$ cat src/rtl/load_scoreboard.sv
`default_nettype none
// ============================================================================
// Module   : load_scoreboard
// Purpose  : Tracks destinations of in-flight loads and stalls decode on
//            load-use, WAW-on-pending-load or a full outstanding-load window.
//            Optional macro LOAD_SB_STATS_EN adds the stall_count statistic.
// Revision : 1.0 - initial release
// ============================================================================
module load_scoreboard #(
    parameter int MAX_LOADS = 2,
    parameter int CNT_W     = 3
) (
    input  logic             clk,
    input  logic             reset_n,
    input  logic             issue_valid,
    input  logic [4:0]       issue_rs1,
    input  logic [4:0]       issue_rs2,
    input  logic             issue_rs1_used,
    input  logic             issue_rs2_used,
    input  logic [4:0]       issue_rd,
    input  logic             issue_rd_we,
    input  logic             issue_is_load,
    input  logic             wb_valid,
    input  logic [4:0]       wb_rd,
    output logic             stall,
    output logic [31:0]      busy_mask,
    output logic [CNT_W-1:0] load_count
`ifdef LOAD_SB_STATS_EN
    ,
    output logic [31:0]      stall_count
`endif
);

    localparam logic [CNT_W-1:0] c_max_loads = CNT_W'(MAX_LOADS);

    logic [31:0]      r_busy_mask;
    logic [CNT_W-1:0] r_load_count;

    logic [31:0]      w_wb_clear;
    logic [31:0]      w_eff_busy;
    logic [31:0]      w_set;
    logic [31:0]      w_busy_next;
    logic [CNT_W-1:0] w_count_next;
    logic             w_raw1;
    logic             w_raw2;
    logic             w_waw;
    logic             w_full;
    logic             w_accept;
    logic             w_inc;

    // A result written back this cycle is bypassed, so it is hidden from the hazard check.
    always_comb begin
        w_wb_clear = '0;
        if (wb_valid) begin
            w_wb_clear[wb_rd] = 1'b1;
        end
    end

    assign w_eff_busy = r_busy_mask & ~w_wb_clear;

    assign w_raw1 = issue_rs1_used && (issue_rs1 != 5'd0) && w_eff_busy[issue_rs1];
    assign w_raw2 = issue_rs2_used && (issue_rs2 != 5'd0) && w_eff_busy[issue_rs2];
    assign w_waw  = issue_rd_we    && (issue_rd  != 5'd0) && w_eff_busy[issue_rd];
    assign w_full = issue_is_load  && (r_load_count == c_max_loads) && !wb_valid;

    assign stall    = issue_valid && (w_raw1 || w_raw2 || w_waw || w_full);
    assign w_accept = issue_valid && !stall;
    assign w_inc    = w_accept && issue_is_load;

    always_comb begin
        w_set = '0;
        if (w_inc && issue_rd_we && (issue_rd != 5'd0)) begin
            w_set[issue_rd] = 1'b1;
        end
    end

    // Set is OR-ed after the clear so a same-cycle issue to the written-back register wins.
    assign w_busy_next = (r_busy_mask & ~w_wb_clear) | w_set;

    always_comb begin
        w_count_next = r_load_count;
        if (w_inc && !wb_valid) begin
            w_count_next = r_load_count + CNT_W'(1);
        end else if (!w_inc && wb_valid && (r_load_count != '0)) begin
            w_count_next = r_load_count - CNT_W'(1);
        end
    end

    always_ff @(posedge clk) begin
        if (!reset_n) begin
            r_busy_mask  <= '0;
            r_load_count <= '0;
        end else begin
            r_busy_mask  <= w_busy_next;
            r_load_count <= w_count_next;
        end
    end

    assign busy_mask  = r_busy_mask;
    assign load_count = r_load_count;

`ifdef LOAD_SB_STATS_EN
    logic [31:0] r_stall_count;

    always_ff @(posedge clk) begin
        if (!reset_n) begin
            r_stall_count <= '0;
        end else if (stall) begin
            r_stall_count <= r_stall_count + 32'd1;
        end
    end

    assign stall_count = r_stall_count;
`endif

`ifndef SYNTHESIS
    always_ff @(posedge clk) begin
        if (reset_n && wb_valid && (r_load_count == '0)) begin
            $error("load_scoreboard: writeback with no outstanding load");
        end
    end
`endif

endmodule
`default_nettype wire
$ cat config.mk
export PLATFORM = asap7
export DESIGN_NAME = load_scoreboard
export DESIGN_NICKNAME = d
export VERILOG_FILES = /design/src/rtl/load_scoreboard.sv
export SDC_FILE = /design/constraint.sdc
export NUM_CORES = 1
export LEC_CHECK = 0
export ABC_AREA = 1
export CAP_MARGIN = 20
export CORE_ASPECT_RATIO = 1.2
export CORE_MARGIN = 1
export CORE_UTILIZATION = 40
export CORNER = BC
export DETAILED_ROUTE_END_ITERATION = 10
export DONT_BUFFER_PORTS = 1
export SETUP_SLACK_MARGIN = 5.0
export SLEW_MARGIN = 5
export SYNTH_ARGS = -nofsm -noshare
export SYNTH_HDL_FRONTEND = slang
export SYNTH_SLANG_ARGS = --single-unit
$ cat constraint.sdc
# times in ps, capacitances in fF
create_clock -name clk -period 291 [get_ports clk]
set_input_delay 14.55 -clock clk [delete_from_list [all_inputs] [get_ports clk]]
set_output_delay 14.55 -clock clk [all_outputs]
set_load 1 [all_outputs]
==> out/metrics.yaml, run 1 <==
tritoncts: "built"
final_layout_size_suffix_gt1_share_pct: 17.1
switching_share_pct: 33.3
synth_ff_type: "DFFHQNx1"
drc: 0
initial_core_util_pct: 40.8
pwr_density_cell_nw_per_um2: 8650
syn_to_final_growth_pct: 4.94
syn_area_um2: 52.9
hold_start: "wb_rd[0]"
reg2reg_depth: 12
ys_seq_elements: 35
yosysSeqAreaShare_pct: 19.3
vias: 4003
synth_nets: 502
io_pins: 64
antenna_cells: 0
hold_class: "input pin to flip-flop"
power_frac_comb_pct: 26.7
drt-initial-drc-count: 45
core_area_um2: 129
status: "finished clean"
rsz0062_at_grt: "no"
cts-root-buf: "BUFx4"
r2r-start: "busy_mask[10]"
power_leakage_nw: 31.2
synth_common_cells: "INVx1, AOI21x1, NOR2x1"
power_frac_seq_pct: 39.7
yosys.area.top_type: "DFFHQNx1"
finalHoldViolCount: 0
synth_area_leaders: "DFFHQNx1, AOI21x1, OAI21x1, NOR2x1, INVx1"
place.detailed.hpwl_um: 1100
dr.pass1.iters: 3
regArea_um2: 10.2
clk_latency_ps: 43
hold_depth: 4
setup_viol: 0
synthesis.area_per_instance_um2: 0.112
fin_total_pwr_mw: 0.480
slew-limit-headroom_pct: 60.8
std_cell_rows: 46
p_int_mw: 0.320
peakVddDrop_uv: 2960
wire_per_inst_um: 2.35
async_reset_ff_share_pct: 0
tightestPinTransition_ps: 125
path_max_fanout: 28
ys_warn_count: 1
clk_pin_slew_ps: 18
netlist_instances: 474
htree_levels: 2
die_w_um: 12.5
grt_usage_pct: 9.10
whs_endpoint: "busy_mask[16]"
place.gp.congestion: 0.570
grt_pass1_wl_um: 2030
period_minus_slack_ps: 259
antenna_left: 0
nFillCells: 694
end_kind: "flip-flop"
stdcell_area_um2: 55.5
grt_pass1_vias: 3777
grt-ovfl-total: 0
slew_viol_final: 0
portBuffers: 0
cp.required_ps: 322
path_class: "flip-flop to flip-flop"
clkPwrFrac_pct: 33.6
r2r-end: "busy_mask[26]"
drt-total-wl_um: 1330
cp-startpoint: "busy_mask[10]"
period_share_pct: 88.9
clock_sinks: 35
routed_via_density: 7.08
cts-resized-gates: 0
tns_ps: 0
multi_input_area_um2: 36.3
r2r_setup_slack_ps: 32
maxCapViolations: 0
cts_buffers: 5
place_area_um2: 53.5
critPathLaunchType: "flip-flop"
netlist.area_leader.share_pct: 19.3
finalClockSkew_ps: 2.93
cts.path.max_buffers: 2
die_area_um2: 182
cp.arrival_ps: 290
nets: 500
synth.distinct_cells: 34
yosys.cell_count.top_type: "INVx1"
grt_start_max_net_pins: 29
max_freq_mhz: 3860
switchingPower_mw: 0.160
fp.dieH_um: 14.6
worst max-delay path by stage:
| stage | end | slack, ps |
|---|---|---|
| 2_1_floorplan | load_count[1] | 38 |
| 3_3_place_gp | load_count[1] | 26 |
| 3_5_place_dp | load_count[1] | 26 |
| 4_1_cts | busy_mask[17] | 35 |
| 5_1_grt | busy_mask[7] | 19 |
| 6_report | busy_mask[26] | 32 |
registers in the layout (all words and copies together) (netlist names):
name        count
busy_mask      32
load_count      3
power groups by stage:
stage                     Sequential (mW)  Combinational (mW)  Clock, mW
after floorplan                     0.197               0.130          0
after global placement              0.197               0.122          0
after detailed placement            0.197               0.122          0
after CTS                           0.190               0.128      0.162
after global routing                0.190               0.134      0.168
final                               0.190               0.128      0.161
worst max-delay path, cell delays in order, from the launching register on:
cell and delay, ps:
DFFHQNx1 44, AOI21x1 16, OR2x2 21, NAND2x1 11
AOI21x1 10, NAND2x1 10, AOI21x1 9, NAND2x1 16
INVx2 11, NOR3x2 13, NAND2x2 28, OR4x1 36
AOI21x1 9
stage by stage:
step | std cells | setup slack [ps] | hold WS (ps) | utilization, %
floorplan | 474 | 37.9 | 33.6 | -
global placement | 545 | 25.9 | 14.2 | 41.3
detailed placement | 545 | 25.6 | 14.6 | 41.3
CTS | 565 | 35.0 | 0.721 | 42.8
global route | 565 | 19.4 | 1.39 | 42.8
finish | 565 | 32.2 | 0.812 | 42.8
kinds of logic (layout without fill, tap and decap cells):
| kind of cell | count (synthesis) | after routing | share of synthesized area, % |
|---|---|---|---|
| buf+inv | 108 | 107 | 12.0 |
| xor+xnor | 1 | 1 | 0.303 |
| simple gates | 184 | 184 | 36.9 |
| compound gates | 146 | 146 | 31.5 |
| flops | 35 | 35 | 19.3 |
area by class of cell:
type | instances | area share, %
Clock buffer | 6 | 1.71
Clock inverter | 2 | 0.263
Inverter | 84 | 7.26
Multi-Input combinational cell | 331 | 65.5
Sequential cell | 35 | 18.4
Tap cell | 92 | 4.84
Timing Repair Buffer | 15 | 2.05
cell usage in the layout (no fill, tap or decap), types with 12 or more instances in the layout:
master / Yosys / layout
OR4x1: 29 / 29
NAND2x1: 33 / 33
OAI21x1: 52 / 52
DFFHQNx1: 35 / 35
AOI21x1: 68 / 68
BUFx2: 14 / 12
INVx1: 69 / 69
AO21x1: 13 / 13
NOR2x1: 67 / 67
layer usage:
layer  global-route usage [%]  wire length, µm
M2                       18.2              456
M3                       20.0              699
M4                       3.16              122
M5                       2.44               52
M6                          0                0
M7                          0                0
timing repair:
action	CTS	global route
hold buffers	12	0
setup buffers	0	0
hold endpoints to repair	20	0
setup endpoints to repair	0	0
(Power assumes the default switching activity.)
==> inputs of run 2 (changes only) <==
==> constraint.sdc (replaced) <==
# times in ps, capacitances in fF
create_clock -name clk -period 280 [get_ports clk]
set_input_delay 14 -clock clk [delete_from_list [all_inputs] [get_ports clk]]
set_output_delay 14 -clock clk [all_outputs]
set_load 0.5 [all_outputs]
==> out/metrics.yaml, run 2 (synthesis results as in run 1) <==
status: "finished clean"
slew-limit-headroom_pct: 61.3
antenna_cells: 0
routed_via_density: 6.96
grt_use_m3_pct: 19.5
clk_pin_slew_ps: 17
crit_path_frequent_cell: "AOI21x1"
clk_latency_ps: 42
tritoncts: "built"
grt-ovfl-total: 0
final_common_cell: "INVx1"
hold_class: "input pin to flip-flop"
cts_hold_buffers: 10
largest_register_ffs: 32
slew_viol_final: 0
final_cell_mix: "INVx1, AOI21x1, NOR2x1"
path_max_fanout: 28
die_w_um: 12.5
drt-initial-drc-count: 52
grt_pass1_wl_um: 2000
cp.required_ps: 310
antenna_left: 0
std_cell_rows: 46
max_freq_mhz: 3830
grt_pass1_vias: 3726
cts.path.max_buffers: 2
drt-total-wl_um: 1320
tightestPinTransition_ps: 124
clock_sinks: 35
setup_viol: 0
die_area_um2: 182
dr.pass1.iters: 2
initial_core_util_pct: 40.8
nFillCells: 683
nets: 501
place.detailed.hpwl_um: 1110
portBuffers: 0
grt_start_max_net_pins: 29
wire_per_inst_um: 2.33
path_class: "flip-flop to flip-flop"
peakVddDrop_uv: 3270
period_share_pct: 93.2
io_pins: 64
core_area_um2: 129
placed_cells: 548
power_leakage_nw: 31.1
layout_setup_ws_ps: 19.1
cts_buffers: 5
tns_ps: 0
finalClockSkew_ps: 2.49
regArea_um2: 10.2
grtUsagem2_pct: 18.5
crit_buf_inv: 1
fin_cells: 566
critPathLaunchType: "flip-flop"
htree_levels: 2
end_kind: "flip-flop"
cts-resized-gates: 0
cp.arrival_ps: 291
postCtsSetupRepairBufs: 0
grt_usage_pct: 9.05
drc: 0
grt-busiest-layer: "M3"
critPathMaxStageDelay_ps: 43
place.gp.congestion: 0.574
pwr_density_cell_nw_per_um2: 8330
critPathSlowestCell: "DFFHQNx1"
cp_top_family: "simple AND/OR/NAND/NOR gates"
multi_input_area_um2: 36.3
finalHoldViolCount: 0
syn_to_final_growth_pct: 4.64
vias: 3938
final_layout_size_suffix_gt1_share_pct: 17.3
rsz0062_at_grt: "no"
fin_total_pwr_mw: 0.461
pre_cts_ws_ps: 15.5
gr-usage-m4_pct: 3.00
fp.dieH_um: 14.6
maxCapViolations: 0
path_cells: "AOI21x1 -> OR2x2 -> NAND2x1 -> AOI21x1 -> NAND2x1 -> AOI21x1 -> NAND2x1 -> INVx2 -> NOR3x2 -> NAND2x2 -> OR4x1 -> AOI21x1"
period_minus_slack_ps: 261
cts-root-buf: "BUFx4"
## run 2: changes by cell type in the layout (fill, tap and decap cells not counted)
| cell | previous run | this run |
|---|---|---|
| BUFx3 | 3 | 6 |
| BUFx4f | 0 | 2 |
| INVx3 | 5 | 3 |
| BUFx2 | 12 | 11 |
| BUFx24 | 1 | 0 |
## run 2: area by class of cell
type | instances | area share, %
inverters | 84 | 7.28
well taps | 92 | 4.85
multi-input cells | 331 | 65.7
repair buffers | 16 | 2.27
flip-flops and latches | 35 | 18.5
clock buffers | 8 | 1.48
## run 2: path summary, 6_finish.rpt
kind,cells past startpoint,endpoint,start,slack (ps)
setup reg to reg,12,busy_mask[6],busy_mask[10],19
hold reg to reg,3,busy_mask[31],busy_mask[31],51
hold / removal,3,busy_mask[11],wb_rd[2],0.2
setup / recovery,12,busy_mask[6],busy_mask[10],19
## run 2: worst reg2reg max path: stages (launching register included)
cell and delay, ps:
DFFHQNx1 43, AOI21x1 17, OR2x2 22, NAND2x1 12, AOI21x1 10, NAND2x1 10, AOI21x1 10, NAND2x1 16
INVx2 12, NOR3x2 13, NAND2x2 30, OR4x1 44, AOI21x1 10
## run 2: stage by stage
step / instance area [µm²] / hold slack (ps) / utilization [%]
2_1_floorplan: 52.9 / 33.1 / -
3_3_place_gp: 53.8 / 13.8 / 41.5
5_1_grt: 55.3 / 0.678 / 42.7
6_report: 55.3 / 0.166 / 42.7
3_5_place_dp: 53.8 / 13.8 / 41.5
4_1_cts: 55.3 / 0.369 / 42.7
## run 2: layer usage
metal | up-vias | wire length, µm
M5 | 0 | 56
M3 | 195 | 681
M2 | 2149 | 453
M6 | 0 | 0
M1 | 1552 | -
M4 | 42 | 128
M7 | - | 0
## run 2: where the power goes
group	switching [mW]	total (mW)	internal, mW
clock network	0.0650	0.129	0.0644
logic	0.0884	0.133	0.0446
registers	0.00332	0.198	0.195
total	0.157	0.461	0.304
==> inputs of run 3 (changes only) <==
PLACE_DENSITY = 0.58   (was default)
==> out/metrics.yaml, run 3 (synthesis results as in run 1) <==
status: "finished clean"
grt_start_max_net_pins: 29
initial_core_util_pct: 40.8
clk_pin_slew_ps: 16
drt-initial-drc-count: 39
finalClockSkew_ps: 2.70
std_cell_rows: 46
grt-ovfl-total: 0
power_frac_comb_pct: 28.5
r2r-start: "busy_mask[29]"
switching_share_pct: 33.3
antenna_cells: 0
fin_total_pwr_mw: 0.474
slew-limit-headroom_pct: 58.3
r2r-end: "load_count[1]"
pwr_density_cell_nw_per_um2: 8470
end_kind: "flip-flop"
grt_pass1_vias: 3671
htree_levels: 2
peakVddDrop_uv: 2630
final_layout_size_suffix_gt1_share_pct: 18.5
syn_to_final_growth_pct: 5.96
setup_viol: 0
clk_latency_ps: 42
tightestPinTransition_ps: 133
final_common_cell: "INVx1"
crit_end: "load_count[1]"
die_area_um2: 182
power_frac_seq_pct: 41.7
cts-root-buf: "BUFx4"
dr.pass1.iters: 2
period_share_pct: 94.8
rsz0062_at_grt: "no"
finalHoldViolCount: 0
grt_pass1_wl_um: 1990
hold_ws_ps: 1.16
largest_register_ffs: 32
cp.arrival_ps: 307
antenna_left: 0
die_w_um: 12.5
path_class: "flip-flop to flip-flop"
nets: 507
cts.path.max_buffers: 2
final_cell_mix: "INVx1, AOI21x1, NOR2x1"
reg2reg_depth: 16
r2r_setup_slack_ps: 15
drt-total-wl_um: 1310
portBuffers: 0
grt_usage_pct: 8.95
slew_viol_final: 0
max_freq_mhz: 3770
drc: 0
hold_class: "input pin to flip-flop"
vias: 3955
routed_via_density: 6.91
wire_per_inst_um: 2.29
clock_sinks: 35
tritoncts: "built"
cp-startpoint: "busy_mask[29]"
cts_buffers: 5
p_int_mw: 0.316
power_leakage_nw: 32.0
clkPwrFrac_pct: 29.8
period_minus_slack_ps: 265
place.detailed.hpwl_um: 1080
place.gp.congestion: 0.574
tns_ps: 0
io_pins: 64
maxCapViolations: 0
cp.required_ps: 322
critPathLaunchType: "flip-flop"
path_max_fanout: 5
fp.dieH_um: 14.6
switchingPower_mw: 0.158
core_area_um2: 129
[run 3: cell count changes in the layout (fill, tap and decap cells not counted), sizes merged]
cell  delta
BUF      +6
[run 3: per-layer routing]
layer  wire, µm  vias to the layer above  GRT usage [%]
M7            0                        -              0
M6            0                        0              0
M5           51                        0           2.69
M4          106                       43           2.37
M3          685                      172           19.6
M2          467                     2177           18.4
M1            -                     1563              -
[run 3: worst max-delay path: stages, from the launching register on]
cell and delay (ps):
DFFHQNx1 35, INVx1 11, OAI21x1 21, OAI21x1 15, NOR2x1 11, AOI21x1 11
AOI21x1 10, NAND2x1 11, NAND2x1 14, NAND3x1 23, NOR3x2 25, NAND2x2 16
NAND2x2 11, OAI21x1 10, BUFx2 15, AOI21x1 6, BUFx2 14
[run 3: final cells by class]
| cell class | count | area (µm²) |
|---|---|---|
| tap | 92 | 2.68 |
| timing repair buffer | 22 | 1.75 |
| clock buffer | 8 | 0.889 |
| multi-input combinational | 331 | 36.5 |
| fill | 717 | 73.4 |
| inverter | 84 | 4.02 |
| sequential | 35 | 10.2 |
[run 3: power groups by stage]
| stage | registers (mW) | logic [mW] | clock network (mW) |
|---|---|---|---|
| final | 0.198 | 0.135 | 0.141 |
| after global routing | 0.198 | 0.141 | 0.148 |
| after CTS | 0.198 | 0.134 | 0.143 |
| after detailed placement | 0.205 | 0.127 | 0 |
| after global placement | 0.205 | 0.127 | 0 |
| after floorplan | 0.205 | 0.135 | 0 |
[run 3: repair_timing]
| action | CTS | global route |
|---|---|---|
| setup endpoints to repair | 0 | 1 |
| resized for setup | 0 | 1 |
| hold endpoints to repair | 20 | 0 |
| setup buffers | 0 | 5 |
| hold buffers | 12 | 0 |
[run 3: worst min path at each step]
stage,start,end,slack [ps],cells after the start
global route,issue_rd[0],busy_mask[12],0.4,3
global placement,reset_n,load_count[0],14,2
floorplan,reset_n,load_count[0],33,3
CTS,wb_rd[3],busy_mask[15],0.06,3
finish,issue_rd[0],busy_mask[12],1,3
detailed placement,reset_n,load_count[0],14,2
[run 3: metrics by stage]
| stage | instance area, µm² | instances | worst slack [ps] | utilization (%) |
|---|---|---|---|---|
| floorplan | 52.9 | 474 | 27.5 | - |
| global placement | 53.7 | 547 | 17.0 | 41.5 |
| detailed placement | 53.7 | 547 | 14.5 | 41.5 |
| CTS | 55.4 | 567 | 15.3 | 42.8 |
| global route | 56.0 | 572 | 5.07 | 43.3 |
| finish | 56.0 | 572 | 14.6 | 43.3 |
